Note: the PDK is modified. The flow below ran on IHP SG13G2 with a modified .lib file, in which the cells' delays, pin capacitances and power were randomly rescaled. The results are therefore not those of the original IHP SG13G2. The other PDK files (.lef, .gds, wire RC) are unchanged.

==> src/rtl/spi_byte_fifo_if.sv <==
//------------------------------------------------------------------------------
// spi_byte_fifo_if : host FIFO bus and SPI-core handshake signals (rev 1.0)
//------------------------------------------------------------------------------
`default_nettype none

interface spi_byte_fifo_if;
  logic       wr_en;
  logic [7:0] wr_data;
  logic       rd_en;
  logic [7:0] rd_data;
  logic       clr_err;
  logic       tx_full;
  logic [4:0] tx_count;
  logic       rx_empty;
  logic [4:0] rx_count;
  logic       tx_ovf;
  logic       rx_ovf;
  logic       timeout_err;
  logic       xfer_active;
  logic [7:0] spi_data_in;
  logic       spi_ready_send;
  logic       spi_busy;
  logic [7:0] spi_data_out;

  modport slave (
    input  wr_en, wr_data, rd_en, clr_err, spi_busy, spi_data_out,
    output rd_data, tx_full, tx_count, rx_empty, rx_count,
           tx_ovf, rx_ovf, timeout_err, xfer_active,
           spi_data_in, spi_ready_send
  );

  modport master (
    output wr_en, wr_data, rd_en, clr_err, spi_busy, spi_data_out,
    input  rd_data, tx_full, tx_count, rx_empty, rx_count,
           tx_ovf, rx_ovf, timeout_err, xfer_active,
           spi_data_in, spi_ready_send
  );
endinterface

`default_nettype wire

==> src/rtl/spi_byte_fifo.sv <==
//------------------------------------------------------------------------------
// spi_byte_fifo : TX/RX byte FIFOs feeding a one-byte-at-a-time SPI launcher (rev 1.0)
//------------------------------------------------------------------------------
`default_nettype none

module spi_byte_fifo #(
  parameter int DEPTH        = 4,
  parameter int BUSY_TIMEOUT = 16
) (
  input  wire logic       clk,
  input  wire logic       rst,
  spi_byte_fifo_if.slave  bus
);

  localparam int              AW       = $clog2(DEPTH);
  localparam int              TW       = $clog2(BUSY_TIMEOUT + 1);
  localparam logic [4:0]      FULL_CNT = 5'(DEPTH);
  localparam logic [TW-1:0]   TMO_LAST = TW'(BUSY_TIMEOUT - 1);

  typedef enum logic [1:0] {
    IDLE      = 2'd0,
    LAUNCH    = 2'd1,
    WAIT_BUSY = 2'd2,
    WAIT_DONE = 2'd3
  } state_t;

  state_t        state;
  logic [7:0]    tx_mem [DEPTH];
  logic [7:0]    rx_mem [DEPTH];
  logic [AW-1:0] tx_wp, tx_rp, rx_wp, rx_rp;
  logic [4:0]    tx_cnt, rx_cnt;
  logic [TW-1:0] tmo_cnt;
  logic          tx_ovf_q, rx_ovf_q, tmo_q, ready_q;
  logic [7:0]    data_in_q;

  logic tx_full_w, rx_empty_w, rx_full_w;
  logic tx_pop, tx_push, tx_drop;
  logic rx_done, rx_pop, rx_push, rx_drop, tmo_hit;

  assign tx_full_w  = (tx_cnt == FULL_CNT);
  assign rx_empty_w = (rx_cnt == 5'd0);
  assign rx_full_w  = (rx_cnt == FULL_CNT);

  // A same-cycle pop frees a slot, so a push to a full FIFO still lands.
  assign tx_pop  = (state == IDLE) && (tx_cnt != 5'd0) && !bus.spi_busy;
  assign tx_push = bus.wr_en && (!tx_full_w || tx_pop);
  assign tx_drop = bus.wr_en && tx_full_w && !tx_pop;

  assign rx_done = (state == WAIT_DONE) && !bus.spi_busy;
  assign rx_pop  = bus.rd_en && !rx_empty_w;
  assign rx_push = rx_done && (!rx_full_w || rx_pop);
  assign rx_drop = rx_done && rx_full_w && !rx_pop;
  assign tmo_hit = (state == WAIT_BUSY) && !bus.spi_busy && (tmo_cnt == TMO_LAST);

  always_ff @(posedge clk) begin
    if (tx_push) tx_mem[tx_wp] <= bus.wr_data;
    if (rx_push) rx_mem[rx_wp] <= bus.spi_data_out;
  end

  always_ff @(posedge clk) begin
    if (!rst) begin
      tx_wp  <= '0;
      tx_rp  <= '0;
      tx_cnt <= 5'd0;
      rx_wp  <= '0;
      rx_rp  <= '0;
      rx_cnt <= 5'd0;
    end else begin
      if (tx_push) tx_wp <= tx_wp + 1'b1;
      if (tx_pop)  tx_rp <= tx_rp + 1'b1;
      tx_cnt <= tx_cnt + {4'd0, tx_push} - {4'd0, tx_pop};
      if (rx_push) rx_wp <= rx_wp + 1'b1;
      if (rx_pop)  rx_rp <= rx_rp + 1'b1;
      rx_cnt <= rx_cnt + {4'd0, rx_push} - {4'd0, rx_pop};
    end
  end

  // A flag raised in the same cycle as clr_err survives the clear.
  always_ff @(posedge clk) begin
    if (!rst) begin
      tx_ovf_q <= 1'b0;
      rx_ovf_q <= 1'b0;
      tmo_q    <= 1'b0;
    end else begin
      tx_ovf_q <= (tx_ovf_q && !bus.clr_err) || tx_drop;
      rx_ovf_q <= (rx_ovf_q && !bus.clr_err) || rx_drop;
      tmo_q    <= (tmo_q    && !bus.clr_err) || tmo_hit;
    end
  end

  always_ff @(posedge clk) begin
    if (!rst) begin
      state     <= IDLE;
      tmo_cnt   <= '0;
      ready_q   <= 1'b0;
      data_in_q <= 8'h00;
    end else begin
      ready_q <= 1'b0;
      case (state)
        IDLE: begin
          if (tx_pop) begin
            data_in_q <= tx_mem[tx_rp];
            ready_q   <= 1'b1;
            state     <= LAUNCH;
          end
        end
        LAUNCH: begin
          tmo_cnt <= '0;
          state   <= WAIT_BUSY;
        end
        WAIT_BUSY: begin
          if (bus.spi_busy)  state   <= WAIT_DONE;
          else if (tmo_hit)  state   <= IDLE;
          else               tmo_cnt <= tmo_cnt + 1'b1;
        end
        WAIT_DONE: begin
          if (!bus.spi_busy) state <= IDLE;
        end
        default: state <= IDLE;
      endcase
    end
  end

  assign bus.rd_data        = rx_empty_w ? 8'h00 : rx_mem[rx_rp];
  assign bus.tx_full        = tx_full_w;
  assign bus.tx_count       = tx_cnt;
  assign bus.rx_empty       = rx_empty_w;
  assign bus.rx_count       = rx_cnt;
  assign bus.tx_ovf         = tx_ovf_q;
  assign bus.rx_ovf         = rx_ovf_q;
  assign bus.timeout_err    = tmo_q;
  assign bus.xfer_active    = (state != IDLE);
  assign bus.spi_data_in    = data_in_q;
  assign bus.spi_ready_send = ready_q;

endmodule

`default_nettype wire

==> src/flat_wrapper.sv <==
// flat-port wrapper written by rule: the top's interface ports become plain ports
module spi_byte_fifo_flat 
#(
  parameter int DEPTH        = 4,
  parameter int BUSY_TIMEOUT = 16
)
  (clk, rst, bus_wr_en, bus_wr_data, bus_rd_en, bus_clr_err, bus_spi_busy, bus_spi_data_out, bus_rd_data, bus_tx_full, bus_tx_count, bus_rx_empty, bus_rx_count, bus_tx_ovf, bus_rx_ovf, bus_timeout_err, bus_xfer_active, bus_spi_data_in, bus_spi_ready_send);
  spi_byte_fifo_if bus_i ();
  input  wire logic clk;
  input  wire logic rst;
  input wire logic [$bits(bus_i.wr_en)-1:0] bus_wr_en;
  input wire logic [$bits(bus_i.wr_data)-1:0] bus_wr_data;
  input wire logic [$bits(bus_i.rd_en)-1:0] bus_rd_en;
  input wire logic [$bits(bus_i.clr_err)-1:0] bus_clr_err;
  input wire logic [$bits(bus_i.spi_busy)-1:0] bus_spi_busy;
  input wire logic [$bits(bus_i.spi_data_out)-1:0] bus_spi_data_out;
  output wire logic [$bits(bus_i.rd_data)-1:0] bus_rd_data;
  output wire logic [$bits(bus_i.tx_full)-1:0] bus_tx_full;
  output wire logic [$bits(bus_i.tx_count)-1:0] bus_tx_count;
  output wire logic [$bits(bus_i.rx_empty)-1:0] bus_rx_empty;
  output wire logic [$bits(bus_i.rx_count)-1:0] bus_rx_count;
  output wire logic [$bits(bus_i.tx_ovf)-1:0] bus_tx_ovf;
  output wire logic [$bits(bus_i.rx_ovf)-1:0] bus_rx_ovf;
  output wire logic [$bits(bus_i.timeout_err)-1:0] bus_timeout_err;
  output wire logic [$bits(bus_i.xfer_active)-1:0] bus_xfer_active;
  output wire logic [$bits(bus_i.spi_data_in)-1:0] bus_spi_data_in;
  output wire logic [$bits(bus_i.spi_ready_send)-1:0] bus_spi_ready_send;
  assign bus_i.wr_en = bus_wr_en;
  assign bus_i.wr_data = bus_wr_data;
  assign bus_i.rd_en = bus_rd_en;
  assign bus_i.clr_err = bus_clr_err;
  assign bus_i.spi_busy = bus_spi_busy;
  assign bus_i.spi_data_out = bus_spi_data_out;
  assign bus_rd_data = bus_i.rd_data;
  assign bus_tx_full = bus_i.tx_full;
  assign bus_tx_count = bus_i.tx_count;
  assign bus_rx_empty = bus_i.rx_empty;
  assign bus_rx_count = bus_i.rx_count;
  assign bus_tx_ovf = bus_i.tx_ovf;
  assign bus_rx_ovf = bus_i.rx_ovf;
  assign bus_timeout_err = bus_i.timeout_err;
  assign bus_xfer_active = bus_i.xfer_active;
  assign bus_spi_data_in = bus_i.spi_data_in;
  assign bus_spi_ready_send = bus_i.spi_ready_send;
  spi_byte_fifo #(.DEPTH(DEPTH), .BUSY_TIMEOUT(BUSY_TIMEOUT)) u_core (.clk(clk), .rst(rst), .bus(bus_i));
endmodule
==> config.mk <==
export PLATFORM = ihp-sg13g2
export DESIGN_NAME = spi_byte_fifo_flat
export DESIGN_NICKNAME = d
export VERILOG_FILES = /design/src/rtl/spi_byte_fifo_if.sv /design/src/rtl/spi_byte_fifo.sv /design/src/flat_wrapper.sv
export SDC_FILE = /design/constraint.sdc
export NUM_CORES = 1
export LEC_CHECK = 0
export BUFFER_PORTS_ARGS = -buffer_cell sg13g2_buf_1
export CORE_MARGIN = 20
export CORE_UTILIZATION = 43
export DETAILED_ROUTE_END_ITERATION = 8
export GPL_TIMING_DRIVEN = 1
export LIB_FILES = /design/modified/sg13g2_stdcell_typ_1p20V_25C.lib
export PLACE_DENSITY = 0.71
export SLEW_MARGIN = 25
export SYNTH_ARGS = -nofsm -noshare
export SYNTH_HDL_FRONTEND = slang
export SYNTH_SLANG_ARGS = --single-unit
==> constraint.sdc <==
create_clock -name clk -period 1.3 [get_ports clk]
set_input_delay 0.26 -clock clk [delete_from_list [all_inputs] [get_ports clk]]
set_output_delay 0.26 -clock clk [all_outputs]
set_load 0.005 [all_outputs]
==> ihp-sg13g2_excerpts/config.mk <==
# From ihp-sg13g2/config.mk (excerpt)
# The design's config.mk overrides what is set with ?=.
export DONT_USE_CELLS += \
sg13g2_lgcp_1 \
sg13g2_sighold \
sg13g2_slgcp_1 \
sg13g2_dfrbp_2
export CORE_MARGIN ?= 17.5
export PLACE_DENSITY ?= 0.65
export MIN_ROUTING_LAYER    ?= Metal2
export MAX_ROUTING_LAYER    ?= Metal5
==> ihp-sg13g2_excerpts/tech.lef <==
# From ihp-sg13g2/lef/sg13g2_tech.lef (excerpt)
LAYER Metal2
  TYPE ROUTING ;
  DIRECTION VERTICAL ;
  PITCH 0.48 ;
  WIDTH 0.20 ;
END Metal2
LAYER Metal3
  TYPE ROUTING ;
  DIRECTION HORIZONTAL ;
  PITCH 0.42 ;
  WIDTH 0.20 ;
END Metal3
LAYER Metal4
  TYPE ROUTING ;
  DIRECTION VERTICAL ;
  PITCH 0.48 ;
  WIDTH 0.20 ;
END Metal4
LAYER Metal5
  TYPE ROUTING ;
  DIRECTION HORIZONTAL ;
  PITCH 0.42 ;
  WIDTH 0.20 ;
END Metal5
# From ihp-sg13g2/lef/sg13g2_stdcell.lef (excerpt)
SITE CoreSite
  CLASS CORE ;
  SIZE 0.48 BY 3.78 ;
END CoreSite
==> ihp-sg13g2_excerpts/setRC.tcl <==
# From ihp-sg13g2/setRC.tcl (excerpt)
# kohm/um and pF/um, for estimates until the routed wires are extracted.
set_layer_rc -layer Metal2 -resistance 2.53519E-03 -capacitance 1.69121E-04
set_layer_rc -layer Metal3 -resistance 1.54329E-03 -capacitance 1.82832E-04
set_layer_rc -layer Metal4 -resistance 6.31424E-04 -capacitance 1.66454E-04
set_layer_rc -layer Metal5 -resistance 6.84051E-04 -capacitance 8.57431E-05
set_wire_rc -signal -resistance 2.07259E-03 -capacitance 1.73072E-04
set_wire_rc -clock -resistance 2.48603E-03 -capacitance 1.44812E-04
==> ihp-sg13g2_excerpts/modified/cells.lib <==
/* modified .lib: these are not the original PDK's values */
/* An excerpt, not the whole library; the values are the modified ones that the flow read. It holds,
   for a selection of cell families, the type with the most instances after synthesis of run 1. Some
   cells of the worst setup path after layout of run 1 are included. Delay tables are given for some
   arcs of that path, cut to the rows and columns near its slews and loads. Further tables are
   examples, with their first few index points only. Everything else is left out. */
/* /design/modified/sg13g2_stdcell_typ_1p20V_25C.lib (modified) */
library (sg13g2_stdcell_typ_1p20V_25C) {
  delay_model : table_lookup;
  capacitive_load_unit (1,pf);
  leakage_power_unit : "1pW";
  time_unit : "1ns";
  voltage_unit : "1V";
  nom_voltage : 1.2;
  power_lut_template (POWER_7x7ds1) {
    variable_1 : input_transition_time;
    variable_2 : total_output_net_capacitance;
  }
  lu_table_template (TIMING_DELAY_7x7ds1) {
    variable_1 : input_net_transition;
    variable_2 : total_output_net_capacitance;
  }
  power_lut_template (passive_POWER_7x1ds1) {
    variable_1 : input_transition_time;
  }
  cell (sg13g2_a21oi_1) {
    area : 9.072;
    cell_leakage_power : 93.8711;
    pin (Y) {
      direction : "output";
      function : "!((A1*A2)+B1)";
      max_capacitance : 0.3;
      timing () {
        related_pin : "A1";
        timing_sense : negative_unate;
        timing_type : combinational;
        cell_rise (TIMING_DELAY_7x7ds1) {
          index_1 ("0.0186, 0.0966");
          index_2 ("0.001, 0.0234, 0.039");
          values ( \
            "0.0661434, 0.251971, 0.378918", \
            "0.102433, 0.297738, 0.425283" \
          );
        }
      }
    }
    pin (A1) {
      direction : "input";
      capacitance : 0.00235086;
      rise_capacitance : 0.00232902;
      fall_capacitance : 0.0023727;
    }
    pin (A2) {
      direction : "input";
      capacitance : 0.0023786;
      rise_capacitance : 0.00241474;
      fall_capacitance : 0.00234246;
    }
    pin (B1) {
      direction : "input";
      capacitance : 0.00224507;
      rise_capacitance : 0.00230006;
      fall_capacitance : 0.00219008;
    }
  }
  cell (sg13g2_and3_1) {
    area : 12.7008;
    cell_leakage_power : 99.7302;
    pin (X) {
      direction : "output";
      function : "(A*B*C)";
      max_capacitance : 0.3;
      timing () {
        related_pin : "A";
        timing_sense : positive_unate;
        timing_type : combinational;
        cell_rise (TIMING_DELAY_7x7ds1) {
          index_1 ("0.0186, 0.0966");
          index_2 ("0.001, 0.0234, 0.039");
          values ( \
            "0.0988904, 0.182059, 0.230418", \
            "0.13387, 0.2176, 0.266276" \
          );
        }
      }
    }
    pin (A) {
      direction : "input";
      capacitance : 0.00190179;
      rise_capacitance : 0.00189645;
      fall_capacitance : 0.00190712;
    }
    pin (B) {
      direction : "input";
      capacitance : 0.00188581;
      rise_capacitance : 0.0019174;
      fall_capacitance : 0.00185422;
    }
    pin (C) {
      direction : "input";
      capacitance : 0.00189186;
      rise_capacitance : 0.00193246;
      fall_capacitance : 0.00185126;
    }
  }
  cell (sg13g2_buf_2) {
    area : 9.072;
    cell_leakage_power : 136.159;
    pin (X) {
      direction : "output";
      function : "A";
      max_capacitance : 0.6;
      timing () {
        related_pin : "A";
        timing_sense : positive_unate;
        timing_type : combinational;
        cell_rise (TIMING_DELAY_7x7ds1) {
          index_1 ("0.0186, 0.0966");
          index_2 ("0.001, 0.0468, 0.078");
          values ( \
            "0.0824204, 0.185517, 0.249851", \
            "0.137457, 0.242143, 0.306407" \
          );
        }
        cell_fall (TIMING_DELAY_7x7ds1) {
          index_1 ("0.0186, 0.0966");
          index_2 ("0.001, 0.0468, 0.078");
          values ( \
            "0.0897401, 0.180175, 0.231828", \
            "0.143073, 0.235419, 0.287197" \
          );
        }
      }
    }
    pin (A) {
      direction : "input";
      capacitance : 0.00196444;
      rise_capacitance : 0.00199725;
      fall_capacitance : 0.00193164;
    }
  }
  cell (sg13g2_dfrbpq_1) {
    area : 48.9888;
    cell_leakage_power : 362.466;
    pin (Q) {
      direction : "output";
      function : "IQ";
      max_capacitance : 0.3;
    }
    pin (CLK) {
      direction : "input";
      capacitance : 0.0026312;
      rise_capacitance : 0.00282088;
      fall_capacitance : 0.00240989;
      internal_power () {
        rise_power (passive_POWER_7x1ds1) {
          index_1 ("0.0186, 0.0966");
          values ( \
            "0.0166807, 0.0160974" \
          );
        }
      }
    }
    pin (D) {
      direction : "input";
      capacitance : 0.00134864;
      rise_capacitance : 0.00133905;
      fall_capacitance : 0.00135823;
    }
    pin (RESET_B) {
      direction : "input";
      capacitance : 0.00483233;
      rise_capacitance : 0.00484176;
      fall_capacitance : 0.00482446;
    }
    ff (IQ,IQN) {
      clear : "RESET_B'";
      clocked_on : "CLK";
      next_state : "D";
    }
  }
  cell (sg13g2_dfrbpq_2) {
    area : 50.8032;
    pin (Q) {
      direction : "output";
      function : "IQ";
      max_capacitance : 0.6;
      timing () {
        related_pin : "CLK";
        timing_sense : non_unate;
        timing_type : rising_edge;
        cell_fall (TIMING_DELAY_7x7ds1) {
          index_1 ("0.0186, 0.0966, 0.174");
          index_2 ("0.001, 0.0468");
          values ( \
            "0.193483, 0.265836", \
            "0.237073, 0.309342", \
            "0.266438, 0.338701" \
          );
        }
      }
    }
    pin (CLK) {
      direction : "input";
      capacitance : 0.00264011;
      rise_capacitance : 0.00283012;
      fall_capacitance : 0.00241842;
    }
    pin (D) {
      direction : "input";
      capacitance : 0.00135212;
      rise_capacitance : 0.00134266;
      fall_capacitance : 0.00136158;
    }
    pin (RESET_B) {
      direction : "input";
      capacitance : 0.00487418;
      rise_capacitance : 0.00488403;
      fall_capacitance : 0.00486599;
    }
    ff (IQ,IQN) {
      clear : "RESET_B'";
      clocked_on : "CLK";
      next_state : "D";
    }
  }
  cell (sg13g2_inv_1) {
    area : 5.4432;
    cell_leakage_power : 34.6518;
    pin (Y) {
      direction : "output";
      function : "!(A)";
      max_capacitance : 0.3;
      timing () {
        related_pin : "A";
        timing_sense : negative_unate;
        timing_type : combinational;
        cell_rise (TIMING_DELAY_7x7ds1) {
          index_1 ("0.0186, 0.0966");
          index_2 ("0.001, 0.0234");
          values ( \
            "0.0255002, 0.105272", \
            "0.0493934, 0.15795" \
          );
        }
      }
    }
    pin (A) {
      direction : "input";
      capacitance : 0.0028101;
      rise_capacitance : 0.00286082;
      fall_capacitance : 0.0027594;
    }
  }
  cell (sg13g2_mux2_1) {
    area : 18.144;
    cell_leakage_power : 110.853;
    pin (X) {
      direction : "output";
      function : "(!S*A0)+(S*A1)";
      max_capacitance : 0.3;
      timing () {
        related_pin : "A0";
        timing_sense : positive_unate;
        timing_type : combinational;
        cell_rise (TIMING_DELAY_7x7ds1) {
          index_1 ("0.0186, 0.0966, 0.174");
          index_2 ("0.001, 0.0234, 0.039");
          values ( \
            "0.101869, 0.192928, 0.250164", \
            "0.147661, 0.239148, 0.296509", \
            "0.178822, 0.271461, 0.329006" \
          );
        }
      }
      internal_power () {
        related_pin : "S";
        rise_power (POWER_7x7ds1) {
          index_1 ("0.0186, 0.0966");
          index_2 ("0.001, 0.0234, 0.039");
          values ( \
            "0.0127982, 0.0133349, 0.0133737", \
            "0.0126695, 0.0131789, 0.0132612" \
          );
        }
      }
    }
    pin (A0) {
      direction : "input";
      capacitance : 0.00205761;
      rise_capacitance : 0.00208903;
      fall_capacitance : 0.00202618;
    }
    pin (A1) {
      direction : "input";
      capacitance : 0.00213461;
      rise_capacitance : 0.00216591;
      fall_capacitance : 0.00210332;
    }
    pin (S) {
      direction : "input";
      capacitance : 0.00373723;
      rise_capacitance : 0.00377148;
      fall_capacitance : 0.00370298;
    }
  }
  cell (sg13g2_nand2_1) {
    area : 7.2576;
    cell_leakage_power : 73.9335;
    pin (Y) {
      direction : "output";
      function : "!(A*B)";
      max_capacitance : 0.3;
      timing () {
        related_pin : "A";
        timing_sense : negative_unate;
        timing_type : combinational;
        cell_rise (TIMING_DELAY_7x7ds1) {
          index_1 ("0.0186, 0.0966");
          index_2 ("0.001, 0.0234");
          values ( \
            "0.0256713, 0.0981521", \
            "0.0493873, 0.14635" \
          );
        }
      }
      internal_power () {
        related_pin : "B";
        rise_power (POWER_7x7ds1) {
          index_1 ("0.0186, 0.0966");
          index_2 ("0.001, 0.0234, 0.039");
          values ( \
            "0.00266623, 0.00286789, 0.00283415", \
            "0.00245771, 0.00268182, 0.00268893" \
          );
        }
      }
    }
    pin (A) {
      direction : "input";
      capacitance : 0.00268391;
      rise_capacitance : 0.00272271;
      fall_capacitance : 0.00264512;
    }
    pin (B) {
      direction : "input";
      capacitance : 0.00276965;
      rise_capacitance : 0.00287931;
      fall_capacitance : 0.00265999;
    }
  }
  cell (sg13g2_nor2_1) {
    area : 7.2576;
    cell_leakage_power : 58.0465;
    pin (Y) {
      direction : "output";
      function : "!(A+B)";
      max_capacitance : 0.3;
    }
    pin (A) {
      direction : "input";
      capacitance : 0.0022501;
      rise_capacitance : 0.00222901;
      fall_capacitance : 0.00227119;
    }
    pin (B) {
      direction : "input";
      capacitance : 0.0021601;
      rise_capacitance : 0.00221465;
      fall_capacitance : 0.00210555;
    }
  }
  cell (sg13g2_nor2_2) {
    area : 10.8864;
    pin (Y) {
      direction : "output";
      function : "!(A+B)";
      max_capacitance : 0.3;
      timing () {
        related_pin : "B";
        timing_sense : negative_unate;
        timing_type : combinational;
        cell_rise (TIMING_DELAY_7x7ds1) {
          index_1 ("0.0186, 0.0966, 0.174");
          index_2 ("0.001, 0.0234, 0.039");
          values ( \
            "0.0301291, 0.0963377, 0.140626", \
            "0.0500374, 0.129245, 0.174527", \
            "0.0602816, 0.156765, 0.206052" \
          );
        }
      }
    }
    pin (A) {
      direction : "input";
      capacitance : 0.00429446;
      rise_capacitance : 0.00426062;
      fall_capacitance : 0.00432829;
    }
    pin (B) {
      direction : "input";
      capacitance : 0.0041472;
      rise_capacitance : 0.00425583;
      fall_capacitance : 0.00403856;
    }
  }
  cell (sg13g2_o21ai_1) {
    area : 9.072;
    cell_leakage_power : 89.9144;
    pin (Y) {
      direction : "output";
      function : "!((A1+A2)*B1)";
      max_capacitance : 0.3;
      timing () {
        related_pin : "A1";
        timing_sense : negative_unate;
        timing_type : combinational;
        cell_rise (TIMING_DELAY_7x7ds1) {
          index_1 ("0.0186, 0.0966");
          index_2 ("0.001, 0.0234");
          values ( \
            "0.082215, 0.275061", \
            "0.117278, 0.314919" \
          );
        }
      }
    }
    pin (A1) {
      direction : "input";
      capacitance : 0.00333783;
      rise_capacitance : 0.00342954;
      fall_capacitance : 0.00324613;
    }
    pin (A2) {
      direction : "input";
      capacitance : 0.00330719;
      rise_capacitance : 0.00349226;
      fall_capacitance : 0.00312212;
    }
    pin (B1) {
      direction : "input";
      capacitance : 0.00317753;
      rise_capacitance : 0.00326662;
      fall_capacitance : 0.00308844;
    }
  }
  cell (sg13g2_or4_1) {
    area : 14.5152;
    cell_leakage_power : 86.8763;
    pin (X) {
      direction : "output";
      function : "(A+B+C+D)";
      max_capacitance : 0.3;
      timing () {
        related_pin : "B";
        timing_sense : positive_unate;
        timing_type : combinational;
        cell_fall (TIMING_DELAY_7x7ds1) {
          index_1 ("0.0186, 0.0966, 0.174");
          index_2 ("0.001, 0.0234, 0.039");
          values ( \
            "0.262921, 0.388974, 0.448768", \
            "0.301384, 0.427664, 0.487721", \
            "0.330103, 0.457268, 0.517664" \
          );
        }
      }
    }
    pin (A) {
      direction : "input";
      capacitance : 0.00243258;
      rise_capacitance : 0.00244496;
      fall_capacitance : 0.0024202;
    }
    pin (B) {
      direction : "input";
      capacitance : 0.00234732;
      rise_capacitance : 0.00238032;
      fall_capacitance : 0.00231434;
    }
    pin (C) {
      direction : "input";
      capacitance : 0.00231653;
      rise_capacitance : 0.00236445;
      fall_capacitance : 0.00226861;
    }
    pin (D) {
      direction : "input";
      capacitance : 0.00223935;
      rise_capacitance : 0.00233738;
      fall_capacitance : 0.00214133;
    }
  }
  cell (sg13g2_tiehi) {
    area : 7.2576;
    cell_leakage_power : 26.1297;
    pin (L_HI) {
      direction : "output";
      function : "1";
    }
  }
  cell (sg13g2_xnor2_1) {
    area : 14.5152;
    cell_leakage_power : 142.18;
    pin (Y) {
      direction : "output";
      function : "!(A^B)";
      max_capacitance : 0.3;
      timing () {
        related_pin : "A";
        timing_sense : non_unate;
        timing_type : combinational;
        cell_rise (TIMING_DELAY_7x7ds1) {
          index_1 ("0.0186, 0.0966");
          index_2 ("0.001, 0.0234, 0.039");
          values ( \
            "0.0728908, 0.249796, 0.370305", \
            "0.109797, 0.292901, 0.413898" \
          );
        }
      }
    }
    pin (A) {
      direction : "input";
      capacitance : 0.00432878;
      rise_capacitance : 0.00435433;
      fall_capacitance : 0.00430322;
    }
    pin (B) {
      direction : "input";
      capacitance : 0.003918;
      rise_capacitance : 0.0039344;
      fall_capacitance : 0.0039016;
    }
  }
}
The following results are with the modified .lib, not the original.
== Word-level counts from Yosys, hierarchy flattened ==
Memories as Yosys holds them, arrays and structs flattened. A register that Yosys moved wholly into a read port is not among the register bits.
Index checks and enable logic that the tools add are counted.

* Add/sub/neg operators: 9
* Muxes and demuxes: 16
* Divide/modulo/power cells: 0
* $mul: 0
* Order comparisons: 0
* Equal/unequal tests: 11
* Shifts and indexed selects: 0
* Bitwise logic cells: 0
* Reductions and logical operators: 37

{| class="wikitable"
|+ Operator list
! cell !! count
|-
| $logic_and A1 B1 Y1 || 15
|-
| $mux W2 || 6
|-
| $add A5 B1 Y5 || 2
|-
| $eq A5 B3 Y1 const B || 2
|-
| $mux W5 || 2
|-
| $pmux W5 S2 || 1
|-
| $sub A5 B1 Y5 || 2
|-
| $add A2 B1 Y2 const B || 4
|-
| $logic_not A1 Y1 || 8
|-
| $mux W8 || 1
|-
| $pmux W2 S4 || 1
|-
| $ne A2 B2 Y1 const B || 3
|-
| $reduce_and A3 Y1 || 2
|-
| $add A5 B1 Y5 const B || 1
|-
| $eq A5 B4 Y1 const B || 1
|-
| $logic_not A5 Y1 || 1
|-
| $logic_or A1 B1 Y1 || 5
|-
| $mux W1 || 5
|-
| $reduce_bool A5 Y1 || 1
|-
| $eq A2 B2 Y1 const B || 2
|-
| $reduce_and A2 Y1 || 2
|-
| $reduce_bool A2 Y1 || 2
|-
| $ne A3 B2 Y1 const B || 1
|-
| $eq A2 B1 Y1 const B || 1
|-
| other kinds (2) || 2
|}

* Bits in registers: 29
* Memory bits (read-only): 0
* Memories kept: 2
* RAM bits: 64
* Bits in latches: 0

{| class="wikitable"
|+ Memories
! memory !! words !! width !! read ports !! clocked after memory_dff !! wr ports !! line !! source
|-
| u_core.rx_mem || 4 || 8 || 1 || 1 || 1 || spi_byte_fifo.sv:29 || <nowiki>logic [7:0] rx_mem [DEPTH];</nowiki>
|-
| u_core.tx_mem || 4 || 8 || 1 || 1 || 1 || spi_byte_fifo.sv:28 || <nowiki>logic [7:0] tx_mem [DEPTH];</nowiki>
|}

== Depth between registers and ports, before layout ==
Gate-level depths: netlist of run 1.

* Depth after elaboration: 7
* Mapped depth: 7

== Worst setup path after synthesis of run 1 ==
OpenSTA, ideal clock, no wires.

* Path kind: register to register
* From: register u_core.tx_cnt[0], in the netlist u_core.bus.tx_count[0]
* To: register u_core.data_in_q[1], in the netlist u_core.bus.spi_data_in[1], read port of u_core.tx_mem
* Slack: -0.105 ns
* Data arrival time: 1.250 ns
* Library setup time: 0.155 ns
* Clock period less this slack: 1.405 ns
* Path buffers: 3
* Stages on the path, launching flop included: 8
* Cell sequence: dfrbpq_1 buf_8 or4_1 buf_4 o21ai_1 buf_8 nand2_1 a21oi_2

* Word-level cells in the longest chain between the ends: 4

{| class="wikitable"
|+ RTL lines
! element !! line !! source
|-
| start: declaration || spi_byte_fifo.sv:31 || <nowiki>logic [4:0] tx_cnt, rx_cnt;</nowiki>
|-
| start signal: assignment || spi_byte_fifo.sv:71 || <nowiki>tx_cnt <= tx_cnt + {4'd0, tx_push} - {4'd0, tx_pop};</nowiki>
|-
| $reduce_bool A5 Y1 || spi_byte_fifo.sv:45 || <nowiki>assign tx_pop = (state == IDLE) && (tx_cnt != 5'd0) && !bus.spi_busy;</nowiki>
|-
| $logic_and A1 B1 Y1 (2 in series) || spi_byte_fifo.sv:45 ||
|-
| $reduce_and A2 Y1 (no line) || - ||
|-
| end: declaration || spi_byte_fifo.sv:34 || <nowiki>logic [7:0] data_in_q;</nowiki>
|}

Every way passes these cells.
A chain may end at the register's enable or synchronous reset.

== Final worst setup path of run 1 ==
* From: register u_core.tx_cnt[3], in the netlist u_core.bus.tx_count[3]
* To: output port bus_tx_full

* Word-level cells in the longest chain between the ends: 1

{| class="wikitable"
|+ RTL lines
! element !! line !! source
|-
| $eq A5 B3 Y1 || spi_byte_fifo.sv:40 || <nowiki>assign tx_full_w = (tx_cnt == FULL_CNT);</nowiki>
|-
| end: declaration || flat_wrapper.sv:18 || <nowiki>output wire logic [$bits(bus_i.tx_full)-1:0] bus_tx_full;</nowiki>
|}

Every way passes these cells.

== Cells and area after synthesis of run 1, for the excerpt's cell types ==
{| class="wikitable"
|+ Cells by type
! library cell !! count !! total area (um^2)
|-
| dfrbpq_1 || 103 || 5,045.8
|-
| mux2_1 || 69 || 1,251.9
|-
| nand2_1 || 28 || 203.2
|-
| nor2_1 || 21 || 152.4
|-
| inv_1 || 17 || 92.5
|-
| a21oi_1 || 15 || 136.1
|-
| buf_2 || 15 || 136.1
|-
| o21ai_1 || 13 || 117.9
|-
| and3_1 || 6 || 76.2
|-
| or4_1 || 3 || 43.5
|-
| xnor2_1 || 2 || 29.0
|-
| tiehi || 1 || 7.3
|-
| types not in the excerpt (22) || 130 || 1,986.7
|-
| total || 423 || 9,278.7
|}

== Cell delays on the worst setup path of the routed design of run 1 ==
With extracted wires. A load is pins plus wire; the timer also models wire resistance, so a delay can differ from the table's value at that load.

* Path kind: register to output
* Launch clock arrival: 0.4049 ns

{| class="wikitable"
|+ Arcs
! library cell !! pins !! edges !! input wire delay (ns) !! input transition (ns) !! load (pF) !! arc delay (ns)
|-
| dfrbpq_2 || CLK to Q || rise to fall || 0.0000 || 0.0445 || 0.0137 || 0.2279
|-
| or4_1 || B to X || fall to fall || 0.0002 || 0.0396 || 0.0104 || 0.3264
|-
| buf_2 || A to X || fall to fall || 0.0001 || 0.0933 || 0.0087 || 0.1562
|-
| nor2_2 || B to Y || fall to rise || 0.0000 || 0.0418 || 0.0122 || 0.0709
|-
| buf_2 || A to X || rise to rise || 0.0002 || 0.0716 || 0.0079 || 0.1355
|}

* Data arrival time: 1.3225 ns
* Data required time: 1.0400 ns
* Slack: -0.2825 ns

The following results are with the modified .lib, not the original.
==> metrics.md, run 1 <==
| Metric | Value |
|---|---|
| Area of the core | between 0.02 and 0.025 mm^2 |
| CTS root buf | buf_8 |
| Half-perimeter wire length after placement | 12.46 mm |
| Slew headroom | ~90% |
| RSZ-0062 raised after global routing | yes |
| Final layout net count | roughly 700 |
| Finished Layout Cells | slightly below 700 |
| Failing checks | max-fanout violations, negative setup slack |
| Dpl ws | -0.2652 ns |
| Tap cells | 0 |
| Worst setup EP type | output port |
| Final Instance Area | 0.01224 mm^2 |
| Post-Place Cells | about 630 |
| Clock latency on the worst-skew pair | 0.41 ns |
| Synth top cells by count | dfrbpq_1 (103), mux2_1 (69), nand2_1 (28), nor2_1 (21), inv_1 (17) |
| Fin util | 58.20% |
| Yosys reg bits | about 100 |
| FMAX | 0.6319 GHz |
| Sum Neg Setup Slack | -8.727 ns |
| Die height | ~190 um |
| Synth cell types | 34 |
| Initial DRC Count | roughly 210 |
| Drt total wl | approximately 17 mm |
| Final setup violating endpoints | 92 |
| Gpl congestion | 0.4905 |
| Clk slew on worst S/H paths | approximately 0.04 ns |
| GRT Residual Overflow | 0 |
| I/O pin cnt | 55 |
| Hold Vio Cnt, Final | 0 |
| Area of the multi-input gates | 0.003781 mm^2 |
| Cell Area, Synth | between 0.009 and 0.01 mm^2 |
| PnR worst setup slack | -0.2825 ns |
| Ys Warns | 1 |
| Share of the synthesized area in the top cell type | between 50 and 60% |
| CP startpoint kind | register |
| Cells after synthesis | 423 |
| Maxcap violations | 0 |
| Remaining DRCs | 0 |
| Pwr Total | 11.19 mW |
| Cell depth of the worst hold path | 2 |
| Post-Syn Area per Cell | ~22 um^2 |
| CTS buffer count | 17 |
| DR WL/cell | around 25 um |
| Via-per-instance ratio | approximately 5.5 |
| Outcome | complete, but fails checks |
| Diodes inserted | 0 |
| Crit Path Category | reg -> out |
| Fillers | ~1000 |
| Share of cells above drive strength 1 | between 20% and 30% |
| CTS tree | done |
| Final Cycle Share | 121.7% |
| Top post-synthesis cells by area | dfrbpq_1 (54%), mux2_1 (13%), mux4_1 (6.6%), nand2_1 (2.2%), buf_8 (1.8%) |
| Initial antenna violation count | 0 |
| Period minus WS final | around 1.6 ns |
| Initial core utilization | between 40% and 50% |
| Post-DP Area | around 0.011 mm^2 |
| CP required | ~1.0 ns |
| All-Layer GR Usage | about 6.6% |
| Crit-path max FO | 3 |
| Most numerous cell in the Yosys netlist | dfrbpq_1 |
| Hold_ws | 0.1586 ns |
| Fin. max-slew vios | 0 |
| Storage cell area | just over 0.005 mm^2 |
| PD cells | 914.5 mW/mm^2 |
| CTS Sinks | slightly above 100 |
| Max Root-Sink Buffers | 2 |
| Max-fanout violation count | 1 |
| Peak supply drop | ~0.011 V |
| Final Skew | slightly below 0.005 ns |
| Post-route ant nets | 0 |
| Area growth from synthesis to layout | 31.89% |
| Critical Path AT | 1.32 ns |
| First-pass GRT wire length | between 20 and 30 mm |
| H-tree depth | 4 |
| Main synth FF type | dfrbpq_1 |
| Register-to-Register Path Depth | 7 |
| Port Buffers | between 50 and 60 |
| Hold crit path type | in -> reg |
| Die X-Extent | 186.9 um |
| Post-synthesis sequential area ratio | a little over half |
| DIE AREA | ~0.035 mm^2 |
| Site row count | 38 |
| Initial DRT Pass Iterations | 6 |
| Leak | between 300 and 400 nW |
| Vias in the first global route | ~4000 |
| Pin count of the biggest net entering global routing | 17 |
| DR vias | around 3700 |
| Worst slew pin tran | ~0.28 ns |
| Yosys top cell by area | dfrbpq_1 |
-- registers in the layout, summed over array words and instances (netlist names), named ones only --
register and cells:
u_core.bus.timeout_err 1, u_core.rx_mem 32, u_core.bus.rx_ovf 1, u_core.bus.rx_count 5
u_core.tx_wp 2, u_core.tmo_cnt 5, u_core.bus.spi_ready_send 1, u_core.tx_rp 2
u_core.bus.spi_data_in 8, u_core.rx_wp 2, u_core.bus.tx_ovf 1, u_core.rx_rp 2
u_core.bus.tx_count 5, u_core.tx_mem 32, u_core.state 2
-- final cells by class --
type	instances	share of cell area, %
multi-input combinational	261	30.90
clock buffer	17	6.123
sequential	103	41.35
inverter	17	0.7561
clock inverter	9	0.4003
timing repair buffer	169	14.37
tie	103	6.108
-- kinds of logic (layout without fill, tap and decap cells) --
kind of cell           Yosys count  in the layout  synth area share (%)
AO/OA/AOI/OAI                   46             46                 5.396
XOR/XNOR                         2              2                0.3129
buffers and inverters           58            212                 6.688
flip-flops                     103            103                 54.38
multiplexers                    85             85                 20.06
other                            1            103               0.07822
AND/OR/NAND/NOR                128            128                 13.08
-- metal layers --
layer   global-route usage (%)  wire length [um]  share of wire [%]  vias to the layer above
Metal1                       -                 -                  -                     1993
Metal2                   17.82              9730                 58                     1655
Metal3                   9.645              6556                 39                       95
Metal4                 0.03900               433                2.6                        0
Metal5                       0                 0                  0                        -
-- path summary, 6_finish.rpt --
path,slack [ns],from,endpoint
max,-0.28,u_core.bus.tx_count[3],bus_tx_full
min,0.16,bus_spi_data_out[4],u_core.rx_mem[3][4]
max reg2reg,-0.20,u_core.bus.tx_count[3],u_core.bus.spi_data_in[4]
min reg2reg,0.35,u_core.tmo_cnt[4],u_core.tmo_cnt[4]
-- worst max-delay path, stage by stage (launching register included) --
cell	delay [ns]
dfrbpq_2	0.23
or4_1	0.33
buf_2	0.16
nor2_2	0.07
buf_2	0.14
-- where the power goes --
part           internal (mW)  total (mW)  switching (mW)
combinational          0.791        1.17           0.377
sequential              7.18        7.30           0.124
clock                   1.87        2.72           0.848
total                   9.84        11.2            1.35
-- placed cells by master (no fill, tap or decap), types with 2 or more instances in the layout --
cell type / count
buf_8: 27
inv_1: 26
and3_1: 6
nand3_1: 9
nor3_1: 4
nand3b_1: 6
nor3_2: 6
dfrbpq_2: 8
a21oi_1: 8
o21ai_1: 13
a221oi_1: 4
nand2b_1: 5
nor2_1: 17
buf_1: 104
nor2b_2: 2
or3_1: 2
a22oi_1: 3
nor2_2: 4
nor4_2: 6
nor2b_1: 9
tiehi: 103
and2_1: 6
a21oi_2: 16
or4_1: 3
xnor2_1: 2
buf_2: 38
nand2_2: 10
a21o_1: 2
mux2_1: 69
or2_1: 3
dfrbpq_1: 95
buf_16: 17
mux4_1: 16
nand4_1: 9
nand2_1: 18
-- what timing repair did --
action,CTS,global route
setup endpoints to repair,98,114
pin swaps,36,27
setup buffers,25,8
hold buffers,0,0
gates resized for setup,79,41
Power figures use the tool's default switching activity.
==> inputs of run 2 (changes only) <==
Settings changed: CORE_ASPECT_RATIO set to 0.9.
The following results are with the modified .lib, not the original.
==> run 2 against run 1 <==
  * The flow still finishes with violations (max-fanout violations, negative setup slack)
  * Core utilization increased by 0.65 points
  * Power increased by 0.23%
  * Combinational power increased by 3%
  * Design area increased by 1.1%
  * Setup slack got worse by 0.0086 ns
  * Cell count increased by 0.88%
  * Global-route usage decreased by 0.13 points
  * First-iteration DRC count decreased by 21%
  * Worst hold slack got worse by 0.0022 ns
  * Wire length increased by 3.2%
  * Critical endpoint is now bus_rd_data[6]
  * Largest power group unchanged
  * Highest routed layer unchanged
==> metrics.md, run 2 (synthesized netlist as in run 1, its figures left out) <==
| Metric | Value |
|---|---|
| Share of cells above drive strength 1 | 19.56% |
| Final Skew | between 0.003 and 0.004 ns |
| Routed wl Metal4 | 475 um |
| Die height | 179.4 um |
| Crit Path Category | reg -> out |
| Sw power | 1.346 mW |
| Peak supply drop | 0.01058 V |
| Post-route ant nets | 0 |
| Fillers | between 1000 and 1500 |
| Pin count of the biggest net entering global routing | 17 |
| Initial antenna violation count | 0 |
| CTS tree | done |
| Final Cycle Share | 122.4% |
| Clock Power Share | around a quarter |
| Max Root-Sink Buffers | 2 |
| DR WL/cell | 25.20 um |
| Commonest non-fill, non-tap cell in the layout | buf_1 |
| Worst slew pin tran | approximately 0.28 ns |
| Cell depth of the worst hold path | 2 |
| Finished Layout Cells | 685 |
| Failing checks | max-fanout violations, negative setup slack |
| Drt total wl | 17.26 mm |
| CTS root buf | buf_8 |
| Half-perimeter wire length after placement | ~12 mm |
| CP startpoint kind | register |
| Hold Vio Cnt, Final | 0 |
| Metal3 routed WL | 7.010 mm |
| PnR worst setup slack | -0.2912 ns |
| Clk slew on worst S/H paths | ~0.040 ns |
| Crit-path max cell delay | 0.33 ns |
| DR vias | approximately 3900 |
| DIE AREA | ~0.035 mm^2 |
| Vias in the first global route | approximately 3900 |
| Internal power | approximately 9.9 mW |
| Crit-path max FO | 8 |
| Sw frac | between 10% and 20% |
| CTS Sinks | 103 |
| FMAX | 0.6285 GHz |
| CTS buffer count | 17 |
| H-tree depth | 4 |
| Final layout net count | 700 |
| Area of the core | roughly 0.021 mm^2 |
| Remaining DRCs | 0 |
| Maxcap violations | 0 |
| Register-to-Register Path Depth | 7 |
| Max-fanout violation count | 1 |
| All-Layer GR Usage | about 6.5% |
| RSZ-0062 raised after global routing | yes |
| Period minus WS final | around 1.6 ns |
| Initial core utilization | between 40% and 50% |
| Hold crit path type | in -> reg |
| Slowest cell on crit path | or4_1 |
| Initial DRT Pass Iterations | 4 |
| CP required | about 1.0 ns |
| First-pass GRT wire length | 25.91 mm |
| Area growth from synthesis to layout | 33.40% |
| Crit path cell chain | or4_1 > nor2_2 > buf_8 > nor2b_1 > buf_2 |
| Tap cells | 0 |
| Worst setup EP type | output port |
| Final setup violating endpoints | 73 |
| Slew headroom | between 80% and 90% |
| Critical Path AT | between 1 and 1.5 ns |
| Diodes inserted | 0 |
| Site row count | 36 |
| PD cells | 906.3 mW/mm^2 |
| Part of the power in combinational logic | 10.7% |
| Outcome | complete, but fails checks |
| I/O pin cnt | 55 |
| Fin. max-slew vios | 0 |
| Post-Place Cells | ~620 |
| Metal2 Wirelength | just under 10 mm |
| Via-per-instance ratio | around 5.7 |
| Post-CTS Hold Buffers | 0 |
| Die X-Extent | 194.8 um |
| GRT Residual Overflow | 0 |
| Seq pwr share | 65.1% |
| Leak | ~330 nW |
| Initial DRC Count | between 150 and 200 |
| Clock latency on the worst-skew pair | around 0.41 ns |
| Most frequent cells in the layout | buf_1 (112), tiehi (103), dfrbpq_1 (95), mux2_1 (69), buf_8 (31) |
| Sum Neg Setup Slack | -11.62 ns |
| Gpl congestion | roughly 0.5 |
| Port Buffers | 54 |
run 2: cell types whose count changed in the layout (fill, tap and decap cells not counted), moves of 2 or more:
| cell | change |
|---|---|
| buf_2 | -9 |
| buf_1 | +8 |
| buf_8 | +4 |
| buf_4 | +2 |
| nor2_1 | -2 |
| nor2_2 | +2 |
run 2: worst max-delay path, delay by kind of cell (launching register included):
| kind | cells | cell delay, ns |
|---|---|---|
| and+or+nand+nor | 3 | 0.46 |
| buffers and inverters | 2 | 0.25 |
| DFF | 1 | 0.22 |
run 2: repair_timing:
action / in CTS / in global routing
pin swaps: 36 / 24
setup buffers: 24 / 18
gates resized for setup: 70 / 53
endpoints found under the setup margin: 99 / 103
run 2: final timing paths:
check | start | to | slack, ns
min | bus_spi_data_out[3] | u_core.rx_mem[3][3] | 0.16
min reg2reg | u_core.tmo_cnt[4] | u_core.tmo_cnt[3] | 0.34
max reg2reg | u_core.bus.tx_count[1] | u_core.bus.spi_data_in[3] | -0.22
max | u_core.bus.rx_count[3] | bus_rd_data[6] | -0.29
run 2: per-stage QoR:
stage	power (mW)	hold slack, ns	utilization (%)	area (um^2)	worst slack, ns
final	11.22	0.1563	58.85	12380	-0.2912
after global routing	11.50	0.1327	58.85	12380	-0.3992
after CTS	11.16	0.1337	56.47	11880	-0.3226
after detailed placement	8.358	0.3324	50.19	10560	-0.2721
after global placement	8.317	0.3122	50.19	10560	-0.2412
after floorplan	8.144	0.2986	-	10110	-0.1050
run 2: final cells by class:
type	instances	area [um^2]	share of cell area, %
Sequential cell	103	5060	40.88
Multi-Input combinational cell	261	3776	30.50
Timing Repair Buffer	175	1903	15.38
Clock buffer	17	749.3	6.054
Tie cell	103	747.5	6.039
Inverter	17	92.53	0.7476
Clock inverter	9	48.99	0.3958
run 2: power groups by stage:
| stage | clock network (mW) | logic, mW | registers, mW |
|---|---|---|---|
| global placement | 0 | 0.948 | 7.37 |
| detailed placement | 0 | 0.971 | 7.39 |
| CTS | 2.76 | 1.10 | 7.30 |
| finish | 2.71 | 1.21 | 7.30 |
| global route | 2.88 | 1.29 | 7.33 |
| floorplan | 0 | 0.818 | 7.33 |
run 2: per-layer routing:
layer / global-route usage, % / vias to the layer above / share of wire, %
Metal5: 0 / - / 0
Metal4: 0 / 0 / 2.8
Metal3: 9.617 / 97 / 41
Metal2: 17.55 / 1765 / 57
Metal1: - / 2011 / -
